==> src/rtl/mix_columns_iter_if.sv <==
// Handshake and data bundle for mix_columns_iter: input state offer, result drain and busy status.
interface mix_columns_iter_if;
  logic         in_valid;
  logic         in_ready;
  logic [127:0] in_state;
  logic         inv_mode;
  logic         out_valid;
  logic         out_ready;
  logic [127:0] out_state;
  logic         busy;

  modport master (
    output in_valid, in_state, inv_mode, out_ready,
    input  in_ready, out_valid, out_state, busy
  );

  modport slave (
    input  in_valid, in_state, inv_mode, out_ready,
    output in_ready, out_valid, out_state, busy
  );
endinterface

==> src/rtl/mix_columns_iter.sv <==
// Iterative AES (Inv)MixColumns: COLS_PER_CYCLE columns per compute cycle, in place in a working register.
// Optional inverse datapath enabled by defining MIXCOL_INV_EN.
module mix_columns_iter #(
  parameter int COLS_PER_CYCLE = 1,
  parameter int STATE_W        = 128
) (
  input logic clk,
  input logic rst_n,
  mix_columns_iter_if.slave bus
);

  if (STATE_W != 128) begin : g_bad_state_w
    $error("mix_columns_iter: STATE_W must be 128");
  end
  if (!(COLS_PER_CYCLE == 1 || COLS_PER_CYCLE == 2 || COLS_PER_CYCLE == 4)) begin : g_bad_cols
    $error("mix_columns_iter: COLS_PER_CYCLE must be 1, 2 or 4");
  end

  localparam int         NGROUPS  = 4 / COLS_PER_CYCLE;
  localparam logic [1:0] LAST_GRP = 2'(NGROUPS - 1);

  typedef enum logic [1:0] {IDLE, COMPUTE, DONE} state_e;

  state_e       state_q, state_d;
  logic [1:0]   cnt_q, cnt_d;
  logic [127:0] work_q, work_d;
  logic [127:0] out_q, out_d;
  logic         started_q;
  logic [127:0] mixed;
  logic [1:0]   colIdx [COLS_PER_CYCLE];

  function automatic logic [7:0] xtime(input logic [7:0] b);
    return {b[6:0], 1'b0} ^ (b[7] ? 8'h1b : 8'h00);
  endfunction

  // 2a0+3a1+a2+a3 rewritten as xtime(a0^a1)^a1^a2^a3 so each row needs one xtime.
  function automatic logic [31:0] mixFwd(input logic [31:0] c);
    logic [7:0] a0, a1, a2, a3, t;
    {a0, a1, a2, a3} = c;
    t = a0 ^ a1 ^ a2 ^ a3;
    return {xtime(a0 ^ a1) ^ t ^ a0, xtime(a1 ^ a2) ^ t ^ a1,
            xtime(a2 ^ a3) ^ t ^ a2, xtime(a3 ^ a0) ^ t ^ a3};
  endfunction

`ifdef MIXCOL_INV_EN
  // Inverse matrix factors as forward * circ{05,00,04,00}, so pre-mix then reuse mixFwd.
  function automatic logic [31:0] mixInv(input logic [31:0] c);
    logic [7:0] a0, a1, a2, a3, u, v;
    {a0, a1, a2, a3} = c;
    u = xtime(xtime(a0 ^ a2));
    v = xtime(xtime(a1 ^ a3));
    return mixFwd({a0 ^ u, a1 ^ v, a2 ^ u, a3 ^ v});
  endfunction

  logic inv_q, inv_d;
`else
  logic unusedInv;
  assign unusedInv = bus.inv_mode;
`endif

  for (genvar k = 0; k < COLS_PER_CYCLE; k++) begin : g_col_idx
    assign colIdx[k] = 2'(int'(cnt_q) * COLS_PER_CYCLE + k);
  end

  // Column c lives at bits [32*(3-c) +: 32]; 3-c of a 2-bit index is just its complement.
  always_comb begin
    mixed = work_q;
    for (int k = 0; k < COLS_PER_CYCLE; k++) begin
`ifdef MIXCOL_INV_EN
      mixed[{~colIdx[k], 5'b0} +: 32] = inv_q ? mixInv(work_q[{~colIdx[k], 5'b0} +: 32])
                                              : mixFwd(work_q[{~colIdx[k], 5'b0} +: 32]);
`else
      mixed[{~colIdx[k], 5'b0} +: 32] = mixFwd(work_q[{~colIdx[k], 5'b0} +: 32]);
`endif
    end
  end

  always_comb begin
    state_d = state_q;
    cnt_d   = cnt_q;
    work_d  = work_q;
    out_d   = out_q;
`ifdef MIXCOL_INV_EN
    inv_d   = inv_q;
`endif
    case (state_q)
      IDLE: begin
        if (bus.in_valid && started_q) begin
          work_d  = bus.in_state;
`ifdef MIXCOL_INV_EN
          inv_d   = bus.inv_mode;
`endif
          cnt_d   = 2'd0;
          state_d = COMPUTE;
        end
      end
      COMPUTE: begin
        work_d = mixed;
        cnt_d  = cnt_q + 2'd1;
        if (cnt_q == LAST_GRP) begin
          out_d   = mixed;
          state_d = DONE;
        end
      end
      DONE: begin
        if (bus.out_ready) state_d = IDLE;
      end
      default: state_d = IDLE;
    endcase
  end

  // started_q keeps in_ready low until the first edge after reset release.
  always_ff @(posedge clk or negedge rst_n) begin
    if (!rst_n) begin
      state_q   <= IDLE;
      cnt_q     <= 2'd0;
      work_q    <= '0;
      out_q     <= '0;
      started_q <= 1'b0;
`ifdef MIXCOL_INV_EN
      inv_q     <= 1'b0;
`endif
    end else begin
      state_q   <= state_d;
      cnt_q     <= cnt_d;
      work_q    <= work_d;
      out_q     <= out_d;
      started_q <= 1'b1;
`ifdef MIXCOL_INV_EN
      inv_q     <= inv_d;
`endif
    end
  end

  assign bus.in_ready  = (state_q == IDLE) && started_q;
  assign bus.out_valid = (state_q == DONE);
  assign bus.busy      = (state_q == COMPUTE);
  assign bus.out_state = out_q;

endmodule

==> src/flat_wrapper.sv <==
// flat-port wrapper written by rule: the top's interface ports become plain ports
module mix_columns_iter_flat 
#(
  parameter int COLS_PER_CYCLE = 1,
  parameter int STATE_W        = 128
)
  (clk, rst_n, bus_in_valid, bus_in_state, bus_inv_mode, bus_out_ready, bus_in_ready, bus_out_valid, bus_out_state, bus_busy);
  mix_columns_iter_if bus_i ();
  input logic clk;
  input logic rst_n;
  input wire logic [$bits(bus_i.in_valid)-1:0] bus_in_valid;
  input wire logic [$bits(bus_i.in_state)-1:0] bus_in_state;
  input wire logic [$bits(bus_i.inv_mode)-1:0] bus_inv_mode;
  input wire logic [$bits(bus_i.out_ready)-1:0] bus_out_ready;
  output wire logic [$bits(bus_i.in_ready)-1:0] bus_in_ready;
  output wire logic [$bits(bus_i.out_valid)-1:0] bus_out_valid;
  output wire logic [$bits(bus_i.out_state)-1:0] bus_out_state;
  output wire logic [$bits(bus_i.busy)-1:0] bus_busy;
  assign bus_i.in_valid = bus_in_valid;
  assign bus_i.in_state = bus_in_state;
  assign bus_i.inv_mode = bus_inv_mode;
  assign bus_i.out_ready = bus_out_ready;
  assign bus_in_ready = bus_i.in_ready;
  assign bus_out_valid = bus_i.out_valid;
  assign bus_out_state = bus_i.out_state;
  assign bus_busy = bus_i.busy;
  mix_columns_iter #(.COLS_PER_CYCLE(COLS_PER_CYCLE), .STATE_W(STATE_W)) u_core (.clk(clk), .rst_n(rst_n), .bus(bus_i));
endmodule
==> config.mk <==
export PLATFORM = asap7
export DESIGN_NAME = mix_columns_iter_flat
export DESIGN_NICKNAME = d
export VERILOG_FILES = /design/src/rtl/mix_columns_iter_if.sv /design/src/rtl/mix_columns_iter.sv /design/src/flat_wrapper.sv
export SDC_FILE = /design/constraint.sdc
export NUM_CORES = 1
export LEC_CHECK = 0
export ABC_AREA = 0
export BUFFER_PORTS_ARGS = -buffer_cell BUFx4_ASAP7_75t_R
export CORE_ASPECT_RATIO = 0.7
export CORE_MARGIN = 1
export CORE_UTILIZATION = 44
export CORNER = TC
export CTS_CLUSTER_DIAMETER = 25
export DETAILED_ROUTE_END_ITERATION = 10
export GPL_TIMING_DRIVEN = 0
export REMOVE_ABC_BUFFERS = 1
export SYNTH_ARGS = -nofsm -noshare
export SYNTH_HDL_FRONTEND = slang
export SYNTH_SLANG_ARGS = --single-unit
export TNS_END_PERCENT = 100
==> constraint.sdc <==
# times in ps, capacitances in fF
create_clock -name clk -period 660 [get_ports clk]
set_input_delay 132 -clock clk [delete_from_list [all_inputs] [get_ports clk]]
set_output_delay 132 -clock clk [all_outputs]
set_load 5 [all_outputs]
Word-level counts from Yosys, hierarchy flattened
Cells that the tools add are included.
- register bits after elaboration: 261
- bits of input ports: 133
- output and inout port bits: 131
- word-level logic and storage cells: 55
- add/sub/neg operators: 2
- equality and inequality tests: 6
- shift-type cells: 3
- mux-type cells: 13
- bitwise operators: 19
- reductions and logical operators: 7
- operator list (kind ; number):
    $pmux W128 S2 ; 1
    $xor A8 B8 Y8 ; 18
    $bwmux W128 ; 1
    $mux W128 ; 1
    $shift A32 B9 Y128 const A ; 1
    $shiftx A128 B8 Y32 ; 1
    $shiftx A32 B9 Y128 ; 1
    $mux W5 ; 4
    $neg A7 Y9 ; 1
    $mux W2 ; 4
    $pmux W2 S3 ; 1
    $eq A2 B2 Y1 const B ; 2
    $ne A2 B1 Y1 const B ; 2
    $pmux W2 S2 ; 1
    $reduce_and A2 Y1 ; 2
    $reduce_and A3 Y1 ; 1
    $add A2 B1 Y2 const B ; 1
    $eq A2 B1 Y1 const B ; 1
    $logic_and A1 B1 Y1 ; 2
    $logic_not A2 Y1 ; 1
    $ne A2 B2 Y1 const B ; 1
    $not A2 Y2 ; 1
    $reduce_bool A2 Y1 ; 1

Depth between registers and ports, before layout
Gate-level depths: netlist of the first run.
- word-level depth: 10
- depth in mapped cells: 10
- gate-level depth less buffers: 7

Worst setup path before layout of the first run
Ideal clock, no wire load.
- path type: reg-to-reg
- from: register u_core.cnt_q[0]
- to: register u_core.work_q[97]
- setup time: 21.1 ps
- arrival: 359.5 ps
- required time: 638.9 ps
- path slack: 279.4 ps
- stages on the path, launching flop included: 11
- period minus slack after synthesis: 380.6 ps
- path through: DFFASRHQNx1 > BUFx6f > BUFx12f > AND2x4 > AO211x2 > OA211x2 > BUFx6f > OR4x1 > OA211x2 > NOR2x1 > OA222x2
- word-level cells in the longest chain between the ends: 10
- RTL lines (element ; RTL line ; text):
    start: declaration ; mix_columns_iter.sv:25 ; logic [1:0] cnt_q, cnt_d;
    start signal: assignment ; mix_columns_iter.sv:125 ; cnt_q <= cnt_d;
    $not A2 Y2 (*) ; mix_columns_iter.sv:73 ; mixed[{~colIdx[k], 5'b0} +: 32] = mixFwd(work_q[{~colIdx[k], 5'b0} +: 32]);
    $shiftx A128 B8 Y32 ; mix_columns_iter.sv:73 ;
    $xor A8 B8 Y8, on equally long branches ; mix_columns_iter.sv:42, mix_columns_iter.sv:40, mix_columns_iter.sv:41 ;
    $mux W5 or $xor A8 B8 Y8 (tied branches) ; mix_columns_iter.sv:33, mix_columns_iter.sv:40 ;
    $xor A8 B8 Y8, on equally long branches ; mix_columns_iter.sv:33, mix_columns_iter.sv:40 ;
    $xor A8 B8 Y8, on equally long branches (2 in a row) ; mix_columns_iter.sv:42, mix_columns_iter.sv:41 ;
    $shiftx A32 B9 Y128 ; mix_columns_iter.sv:73 ;
    $bwmux W128 (*) ; mix_columns_iter.sv:73 ;
    $pmux W128 S2 (*) ; mix_columns_iter.sv:86 ; case (state_q)
    end signal: assignment ; mix_columns_iter.sv:126 ; work_q <= work_d;
    end: declaration ; mix_columns_iter.sv:26 ; logic [127:0] work_q, work_d;
Every way passes the cells marked *; elsewhere a longest branch is shown, timed or not.
A chain may end at the register's enable or synchronous reset.

Worst setup path after layout of the first run
- from: register u_core.state_q[0]
- to: output bus_busy
- word-level cells in the longest chain between the ends: 1
- RTL lines (element ; RTL line ; text):
    start: declaration ; mix_columns_iter.sv:24 ; state_e state_q, state_d;
    start signal: assignment ; mix_columns_iter.sv:124 ; state_q <= state_d;
    $eq A2 B1 Y1 ; mix_columns_iter.sv:137 ; assign bus.busy = (state_q == COMPUTE);
    end: declaration ; flat_wrapper.sv:18 ; output wire logic [$bits(bus_i.busy)-1:0] bus_busy;
No other way between the ends.

==> reports/results.txt, run 1 <==
The run finished with clean final reports. Worst reg2reg path depth: 10. The final critical-path required period came out at 560 ps.

For this design the top-level I/O count stands at 264. After detailed routing, the wire length on M2 is 3000 um. The delay of the slowest cell on the worst path works out to 97 ps.

Cell at the root of the clock tree: BUFx8. The tools report the endpoint of the worst register-to-register path as u_core.work_q[101]. In this run the horizontal extent of the chip is 31.6 um. At the end of the flow, the number of nets in the layout was 2582. The insertion delay to the later sink of the worst-skew pair is 90 ps. By area the synthesized netlist is led by DFFASRHQNx1 37%, AO211x2 9.0%, INVx1 7.1%.

The total of warnings raised by yosys was 1; the initial core utilization was 44.5%. Summing the areas of all fa, ha and maj instances in the mapped netlist gives 0% of the synthesized area. At the worst endpoint, the arrival time is 428 ps. The top cell type's share of synthesized area was 36.6%.

The most used flip-flop cell after synthesis is DFFASRHQNx1. The number of failing hold endpoints at the final stage is 0, and the via count of the first global-routing pass is 19500. The detail-routed via count per cell came out at 8.28. Summing every instance area after synthesis gives 270 sq um.

The critical path contains buffers and inverters numbering 4 combined. The first global-routing pass estimated 11500 um of wire. The number of buffers inserted during clock tree synthesis is 16. The logs give 0 for the residual overflow from global routing and 3225 for the total of fill cells in the finished design.

The synthesized design spends more area on one cell type than any other, namely DFFASRHQNx1. Detailed routing placed a total of 987 um of wire on M4. The relative slew slack was 8.21%. The class of the tightest hold or removal check is primary input to async pin. A synthesized cell averages 0.135 sq um. The post-detailed-routing wire length was 7780 um; the count of max-cap constraint violations was 0. Number of vias in the routed layout: 21900. The worst setup path is of the flip-flop to output pin kind. The number of detailed-route iterations in the first pass is 5. The number of antenna diodes in the final layout is 0. The nature of the critical path startpoint is a flip-flop.

The run gives 1 as the maximum level of the CTS H-tree. Summing the areas of all xor and xnor instances in the mapped netlist gives 0.238% of the synthesized area. The register clock-pin slew on the reported worst setup and hold paths is 16 ps. The run gives 0 as the post-cts gate resize count. After synthesis, the largest family of logic cells by area is compound AO/OA/AOI/OAI gates. The logs give 731 for the iteration-0 DRC count of the detailed router and 72 for the pin count of the biggest net entering global routing.

The core region is 606 sq um. Data on the critical path is required at its endpoint by 528 ps. Traced cell by cell, the critical path runs through BUFx10 -> INVx1 -> NAND2x1 -> INVx2 -> BUFx4. After detailed routing, the number of remaining DRC violations is 0. The area fraction in and, or, nand and nor cells after synthesis was 15.9%. Relative to the synthesized area, the layout overhead comes to 19.0%.

Dividing the final minimum period by the clock period gives 84.9%. The post-detailed-placement half-perimeter wirelength was 5910 um. Across the routed clock network, the largest skew measured is 9.36 ps. The worst register-to-register path begins at u_core.cnt_q[1]. The worst setup path is captured at an output pin. The number of max-slew violations in the final report was 0. Final hold analysis gives a worst-case slack of 45.7 ps. The share of post-route cells with drive strength above 1 was 32.7%; the final estimated routing congestion in global placement was 0.603. Based on the critical path, the design can be clocked at up to 1.78 GHz.

Along the worst path, the maximum fanout reaches 22. The total of buffers placed on input and output ports is 262. The cell count after synthesis came out at 1996.

In the global route stage, overall resource usage came out at 12.7%. The routed length on M3 came out at 3550 um. At the pin with the least slew margin, the transition time is 294 ps.

For this run, the register share of the synthesized area comes to 36.6%. TritonCTS built the clock tree. The proportion of register bits with asynchronous set or reset after synthesis is 100%, and the number of buffers inserted by post-CTS setup repair is 0.

Setup repair after global routing left no endpoint under its margin. Slowest stage cell on the critical path: DFFASRHQNx1. The floorplan has 76 rows. Setup violations remaining at the end of the flow were counted as 0.

The number of clock sinks was 261. The chip height is 22.7 um. Dominant delay contributor by cell family on the critical path: buffers and inverters. The die covers 718 sq um. The count of nets left with antenna violations once routing finished came out at 0. Maximum root-to-sink buffer count: 3. The routed length per instance is 2.94 um, and the post-synthesis compound-gate area fraction is 35.8%.

The flop and latch count out of synthesis was 261; the register-to-register setup slack was 117 ps. Number of distinct library cells after synthesis: 36. The number of hold buffers added after CTS was 0.
==> Yosys cell counts, types with 19 or more instances <==
cell type / instances
BUFx2: 122
AO21x1: 100
OAI21x1: 20
DFFASRHQNx1: 261
AO221x1: 92
AO211x2: 104
AOI211x1: 70
AND4x1: 37
AND2x2: 150
NOR2x1: 26
OR3x1: 145
INVx1: 436
OA21x2: 57
AO22x1: 28
AND3x1: 19
OA211x2: 83
AO32x1: 63
NAND2x1: 52
OA222x2: 36
==> cells in the final DEF (no fill, tap or decap), drive strengths merged, types with 18 or more instances in the layout <==
cell type,instances
DFFASRHQN,261
AO221,92
AOI21,18
OA211,83
TIEHI,262
AO211,104
AO32,63
OA21,57
OAI21,20
BUF,346
NAND2,52
NOR2,26
AND3,19
AO21,100
AND4,37
AND2,155
INV,440
OA222,36
OR3,145
AO22,28
AOI211,70
==> kinds of logic (layout without fill, tap and decap cells) <==
logic type / count (synthesis) / count (layout)
DFF: 261 / 261
AOI/OAI and AO/OA: 677 / 677
other: 1 / 262
and+or+nand+nor: 469 / 469
xor gates and xnor gates: 4 / 4
buffers and inverters: 584 / 786
==> registers in the layout, summed over array words and instances (netlist names) <==
| register | cells |
|---|---|
| u_core.bus.out_state | 128 |
| u_core.cnt_q | 2 |
| u_core.started_q | 1 |
| u_core.state_q | 2 |
| u_core.work_q | 128 |
==> per-layer routing <==
| metal | part of all wire (%) | track usage (%) |
|---|---|---|
| M7 | 0 | 0 |
| M6 | 0 | 0 |
| M5 | 3.1 | 2.13 |
| M4 | 13 | 3.76 |
| M3 | 46 | 24.5 |
| M2 | 39 | 31.9 |
==> cell type report <==
cell class | instances | area, sq um | area share, %
multi-input cells | 1150 | 140 | 43.7
flip-flops and latches | 261 | 98.9 | 30.8
repair buffers | 320 | 39.4 | 12.3
inverters | 438 | 19.3 | 6.00
tie cells | 262 | 11.5 | 3.57
clock buffers | 26 | 6.18 | 1.92
well taps | 191 | 5.57 | 1.73
clock inverters | 2 | 0.190 | 0.0590
==> per-stage QoR <==
| stage | worst slack, ps | instances | utilization [%] | cell area (sq um) | TNS, ps |
|---|---|---|---|---|---|
| global placement | -791 | 2564 | 49.9 | 302 | -154766 |
| global route | 85.3 | 2650 | 53.0 | 321 | 0 |
| detailed placement | 130 | 2622 | 52.0 | 315 | 0 |
| floorplan | -309 | 2111 | - | 270 | -60599 |
| finish | 99.7 | 2650 | 53.0 | 321 | 0 |
| CTS | 105 | 2650 | 53.0 | 321 | 0 |
==> worst max-delay path by stage <==
stage                     slack [ps]              start  cells past startpoint                  endpoint
after global placement          -791  u_core.state_q[0]                      5         u_core.work_q[41]
after floorplan                 -309    u_core.cnt_q[1]                      4  u_core.bus.out_state[12]
after global routing              85  u_core.state_q[0]                      5                  bus_busy
after detailed placement         130    u_core.cnt_q[0]                     10         u_core.work_q[60]
after CTS                        105  u_core.state_q[0]                      5                  bus_busy
final                            100  u_core.state_q[0]                      5                  bus_busy
Power of run 1 is not shown: default switching activity piles up to over one toggle a cycle in this logic, so the estimate is an artifact.
==> run 2: changes to the inputs <==
--- a/config.mk
+++ b/config.mk
@@ -14,6 +14,7 @@
 export CTS_CLUSTER_DIAMETER = 25
 export DETAILED_ROUTE_END_ITERATION = 10
 export GPL_TIMING_DRIVEN = 0
+export PLACE_DENSITY = 0.67
 export REMOVE_ABC_BUFFERS = 1
 export SYNTH_ARGS = -nofsm -noshare
 export SYNTH_HDL_FRONTEND = slang
==> constraint.sdc (replaced) <==
# times in ps, capacitances in fF
create_clock -name clk -period 460 [get_ports clk]
set_input_delay 92 -clock clk [delete_from_list [all_inputs] [get_ports clk]]
set_output_delay 92 -clock clk [all_outputs]
set_load 5 [all_outputs]
==> run 2 against run 1 <==
Global-route usage about the same. Via count increased by 1.3%. Setup slack got worse by 89 ps. Flip-flop and latch count is the same. Clock skew shrank 0.47 ps. Worst hold slack worse by 29 ps. Cell count increased by 1.2%.
==> reports/results.txt, run 2 (same netlist as run 1, synthesis figures left out) <==
The run finished with clean final reports. The chip height works out to 22.7 um (unchanged). For the final estimated routing congestion in global placement, the log shows 0.609 (+1.1%). The maximum operating frequency was 2.22 GHz; the data arrival at the endpoint of the critical path was 514 ps (+86 ps). The logs give 261 (unchanged) for the number of clock sinks and 264 (unchanged) for the top-level port count. The residual overflow from global routing came out at 0 (unchanged).

Cell repeated most along the worst path: OA211x2. The worst-margin pin slew was 281 ps (-12.8 ps). For the post-detailed-placement half-perimeter wirelength, the log shows 5800 um (-1.8%). The slowest stage of the critical path belongs to the cell DFFASRHQNx1.

The layout net count was 2618 (+1.4%); the remaining design rule violation count was 0 (unchanged). The run gives 22200 (+1.3%) as the number of vias in the routed layout. The run gives 0 (unchanged) as the number of failing hold endpoints at the final stage. The tools report the cell at the root of the clock tree as BUFx8.

The delay of the slowest cell on the worst path works out to 65 ps (-32 ps). The logs give 98 (+36%) for the pin count of the biggest net entering global routing and 7970 um (+2.4%) for the post-detailed-routing wire length. The global-route wire length before repair is 11500 um (+0.21%). Minimum setup slack after placement: -94.7 ps (-224 ps). For the non-filler instance count after layout, the log shows 2681 (+1.2%).

The antenna diode count is 0 (unchanged), and the number of max-slew violations in the final report is 0 (unchanged). The run gives 16.5 ps (-29.2 ps) as the post-route worst hold slack. The class of the tightest hold or removal check was primary input to async pin. The register clock-pin slew on the reported worst setup and hold paths is 17 ps (about the same). The share of post-route cells with drive strength above 1 was 33.7% (+0.96 points); the number of buffers inserted during clock tree synthesis was 16 (unchanged). The run gives 88 ps (-2 ps) as the insertion delay to the later sink of the worst-skew pair.

The maximum level of the CTS H-tree is 1 (unchanged), and the count of placed standard cells including taps is 2616 (-0.23%). The horizontal extent of the die is 31.6 um (unchanged), and the final-report setup violation count is 0 (unchanged). The capturing element type of the critical path was a flip-flop. TritonCTS built the clock tree.

The largest fanout of any net on the critical path was 41 (+86%). The total of buffers placed on input and output ports was 262 (unchanged). The top cell types in the final layout, fill and taps aside, are 435 x INVx1, 262 x BUFx4, 262 x TIEHIx1. The logs give 10.4 ps (-89.3 ps) for the setup slack after layout and 655 (-10%) for the iteration-0 DRC count of the detailed router.

The area growth from synthesis to layout is 20.4%. The final critical-path required period was 450 ps; the number of detailed-route iterations in the first pass was 4 (-1). By startpoint and endpoint, the worst setup path is classified as flip-flop to flip-flop. The signal on the critical path passes through BUFx10 -> CKINVDCx16 -> BUFx24 -> AOI211x1 -> OA211x2 -> OR4x1 -> OA211x2 -> NOR2x1 -> OA222x2. For the via count of the first global-routing pass, the log shows 19600 (+0.55%). The final setup TNS is 0 ps (unchanged), and the post-route fraction of the period consumed by the critical path is 97.7%. The number of buffers inserted for hold repair after clock tree synthesis came out at 0 (unchanged). The tools report the initial core utilization as 44.5% (unchanged).

The row count was 76 (unchanged); the maximum root-to-sink buffer count was 3 (unchanged). The count of max-cap constraint violations was 0 (unchanged). The run gives 525 ps (-3 ps) as the critical path required time. Detail-routed via count per cell: 8.28 (about the same). Leaving out fill and tap cells, the most frequent cell in the layout is INVx1.

Setup repair after global routing left no endpoint under its margin. The full die area is 718 sq um (unchanged), and the routed length per instance is 2.97 um (+1.2%). Remaining antenna violation count after routing: 0 (unchanged).

Nature of the critical path startpoint: a flip-flop. The register-to-register setup slack was 10 ps (-106 ps); the overall track demand over capacity in global routing was 12.7% (+0.019 points). The placeable core area was 606 sq um (unchanged); the setup clock skew after layout was 8.89 ps (-0.469 ps). Relative slew slack: 12.2% (+4.0 points).
==> run 2: cell count changes in the layout (fill, tap and decap cells not counted), sizes merged <==
cell     delta
BUF        +31
CKINVDC     +1
INV         -1
==> run 2: path summary, 6_finish.rpt <==
| path | start | end | depth (start not counted) |
|---|---|---|---|
| max | u_core.cnt_q[0] | u_core.work_q[113] | 9 |
| max reg2reg | u_core.cnt_q[0] | u_core.work_q[113] | 9 |
| min | rst_n | u_core.bus.out_state[10] | 1 |
| min in group clk | bus_in_valid | u_core.state_q[0] | 2 |
| max in group asynchronous | rst_n | u_core.work_q[104] | 2 |
| min reg2reg | u_core.bus.out_state[12] | u_core.bus.out_state[12] | 1 |
==> run 2: critical path, delay by kind of cell, from the launching register on <==
family	cells	cell delay, ps
compound gates	4	185
buf+inv	3	87
flops	1	65
simple gates	2	65
==> run 2: cell type report <==
type	instances	area (sq um)
inverter	438	19.8
clock inverter	1	0.0729
sequential	261	98.9
tap	191	5.57
timing repair buffer	355	43.0
fill	3152	281
timing repair inverter	1	0.117
clock buffer	22	5.69
multi-input combinational	1150	141
tie	262	11.5
==> run 2: per-layer routing <==
| metal | track usage (%) | routed length [um] | vias up |
|---|---|---|---|
| M3 | 25.1 | 3700 | 1943 |
| M4 | 4.44 | 1180 | 236 |
| M6 | 0 | 0 | 0 |
| M5 | 1.89 | 225 | 0 |
| M1 | - | - | 7773 |
| M7 | 0 | 0 | - |
| M2 | 30.8 | 2870 | 12300 |
==> run 2: repair_timing <==
| action | CTS | global route |
|---|---|---|
| gates cloned | 1 | 5 |
| setup buffers | 20 | 16 |
| resized for setup | 15 | 11 |
| setup endpoints to repair | 199 | 65 |
| pin swaps | 12 | 9 |
==> run 2: per-stage QoR <==
stage	util [%]	cell area (sq um)
after floorplan	-	270
after global placement	49.9	302
after detailed placement	51.8	314
after CTS	53.2	323
after global routing	53.6	325
final	53.6	325
Power of run 2 is left out for the same reason.
==> run 3: changes to the inputs <==
--- a/config.mk
+++ b/config.mk
@@ -5,16 +5,15 @@
 export SDC_FILE = /design/constraint.sdc
 export NUM_CORES = 1
 export LEC_CHECK = 0
-export ABC_AREA = 0
 export BUFFER_PORTS_ARGS = -buffer_cell BUFx4_ASAP7_75t_R
 export CORE_ASPECT_RATIO = 0.7
 export CORE_MARGIN = 1
-export CORE_UTILIZATION = 44
+export CORE_UTILIZATION = 54
 export CORNER = TC
 export CTS_CLUSTER_DIAMETER = 25
 export DETAILED_ROUTE_END_ITERATION = 10
 export GPL_TIMING_DRIVEN = 0
-export PLACE_DENSITY = 0.67
+export PLACE_DENSITY = 0.8
 export REMOVE_ABC_BUFFERS = 1
 export SYNTH_ARGS = -nofsm -noshare
 export SYNTH_HDL_FRONTEND = slang
==> run 3 against run 2 <==
The run now ends with negative setup slack unresolved. Flip-flop and latch count unchanged. Non-clock buffer count decreased by 7. Wire length fell by 5.2%.
==> reports/results.txt, run 3 (same netlist as run 1, synthesis figures left out) <==
The run gives 20000 (+2.0%) as the via count of the first global-routing pass. For the residual overflow from global routing, the log shows 0 (unchanged). TritonCTS built the clock tree. In this run the clock root is driven by a BUFx8. The relative slew slack is 12.2% (about the same). The flow ran to the end, but the final reports show violations.

The global-route wire length before repair was 11200 um (-2.6%); the setup slack after layout was -1.30 ps (-11.7 ps). For the setup clock skew after layout, the log shows 8.47 ps (-0.417 ps). The worst register-to-register path begins at u_core.cnt_q[1]. The horizontal extent of the die was 28.7 um (-9.1%). The tools report the number of detailed-route iterations in the first pass as 5 (+1). For the initial core utilization, the log shows 55.1% (+11 points).

The maximum operating frequency is 2.17 GHz (-2.5%), and the post-route fraction of the period consumed by the critical path is 100% (+2.5 points). The logs give 1 (unchanged) for the maximum level of the CTS H-tree and 313 sq um (-0.21%) for the placed standard-cell area. For the final-report setup violation count, the log shows 1 (+1).

Final critical-path required period: 461 ps (+11.7 ps). The chip height was 20.7 um (-8.9%). Leaving out fill and tap cells, the most frequent cells in the layout are 435 x INVx1, 262 x TIEHIx1, 261 x BUFx4, 261 x DFFASRHQNx1, 150 x AND2x2. The checks that failed: negative setup slack. The data arrival at the endpoint of the critical path came out at 526 ps (+11 ps).

The nature of the critical path startpoint is a flip-flop. The remaining antenna violation count after routing is 0 (unchanged), and the register clock-pin slew on the reported worst setup and hold paths is 19 ps (+2 ps). The register-to-register setup slack was -1 ps (-12 ps); the full die area was 595 sq um (-17%). The critical path starts at u_core.cnt_q[1].

The library cell used most frequently in the layout, excluding fill and tap cells, is INVx1. The share of post-route cells with drive strength above 1 was 33.5% (-0.16 points). The class of the tightest hold or removal check is primary input to async pin. Number of max-slew violations in the final report: 0 (unchanged).

The number of vias in the routed layout is 22600 (+1.6%). The tools report the capturing element type of the critical path as a flip-flop. The run gives 0 (unchanged) as the number of buffers inserted for hold repair after clock tree synthesis. The insertion delay to the later sink of the worst-skew pair was 86 ps (-2 ps); the maximum root-to-sink buffer count was 3 (unchanged). The overall track demand over capacity in global routing was 14.7% (+2.0 points); the post-detailed-routing wire length was 7550 um (-5.2%). The pin count of the biggest net entering global routing was 93 (-5.1%). The count of placed standard cells including taps was 2598 (-0.69%); the area growth from synthesis to layout was 19.8%. In this run the worst setup path terminates at u_core.work_q[44]. The run gives 2655 (-0.97%) as the non-filler instance count after layout. Remaining design rule violation count: 0 (unchanged). Type of the worst setup path: flip-flop to flip-flop. The top-level port count is 264 (unchanged), and the largest fanout of any net on the critical path is 50 (+22%).

The worst register-to-register path ends at u_core.work_q[44]. The post-detailed-placement half-perimeter wirelength was 5510 um (-5.1%); the detail-routed via count per cell was 8.50 (+2.6%). The row count is 68 (-11%), and the total of buffers placed on input and output ports is 262 (unchanged). Number of failing hold endpoints at the final stage: 0 (unchanged).

Setup repair after global routing left no endpoint under its margin. The worst reg2reg path depth came out at 11 (+2). The run gives 0.619 (+1.6%) as the final estimated routing congestion in global placement.

The minimum setup slack after placement is -117 ps (-22.1 ps). The number of buffers inserted during clock tree synthesis is 15 (-1), and the placeable core area is 490 sq um (-19%). For the final setup TNS, the log shows -1.30 ps (-1.30 ps). The critical path required time came out at 524 ps (about the same). For the layout net count, the log shows 2610 (-0.31%). For the post-route cell area, the log shows 324 sq um (-0.46%). The count of max-cap constraint violations is 0 (unchanged). For the iteration-0 DRC count of the detailed router, the log shows 799 (+22%). The antenna diode count is 0 (unchanged). The worst-margin pin slew works out to 281 ps (+0.0104 ps).

For the number of clock sinks, the log shows 261 (unchanged). The routed length per instance came out at 2.85 um (-4.3%).
run 3: changes by cell type in the layout (fill, tap and decap cells not counted), sizes merged:
cell  before  now
BUF      377  369
INV      439  441
run 3: metrics by stage:
stage               hold slack (ps)  util, %
floorplan                      56.1        -
global placement               58.1     61.6
detailed placement             61.0     63.9
CTS                            5.60     65.8
global route                   2.39     66.1
finish                         5.13     66.1
run 3: timing repair:
| action | in CTS | in global routing |
|---|---|---|
| resized for setup | 18 | 2 |
| setup buffers | 17 | 11 |
| endpoints found under the setup margin | 216 | 66 |
| pin swaps | 7 | 9 |
| gates cloned | 4 | 1 |
run 3: area by class of cell:
type	instances	area, sq um
tie	262	11.5
fill	2479	166
sequential	261	98.9
timing repair buffer	348	42.3
clock buffer	21	5.35
timing repair inverter	1	0.0875
tap	171	4.99
clock inverter	3	0.262
multi-input combinational	1150	141
inverter	438	19.7
run 3: worst min-delay path by stage:
stage / from / end
floorplan: u_core.bus.out_state[12] / u_core.bus.out_state[12]
global placement: u_core.bus.out_state[12] / u_core.bus.out_state[12]
detailed placement: u_core.bus.out_state[12] / u_core.bus.out_state[12]
CTS: rst_n / u_core.bus.out_state[74]
global route: rst_n / u_core.work_q[42]
finish: rst_n / u_core.work_q[74]
run 3: worst max-delay path, stage by stage, from the launching register on:
cell and delay, ps:
DFFASRHQNx1 66, BUFx10 30, BUFx6f 23, BUFx12f 25, CKINVDCx16 14, AOI211x1 40, BUFx3 33, AO211x2 33
OA211x2 46, OA211x2 37, NOR2x1 22, OA222x2 38
run 3: layer usage:
layer	wire length (um)	vias to the layer above	track usage, %
M5	290	6	3.33
M4	1410	299	5.26
M6	3	0	0
M3	3500	2500	28.3
M2	2350	12000	35.4
M7	0	-	0
M1	-	7759	-
Power of run 3 is left out for the same reason.
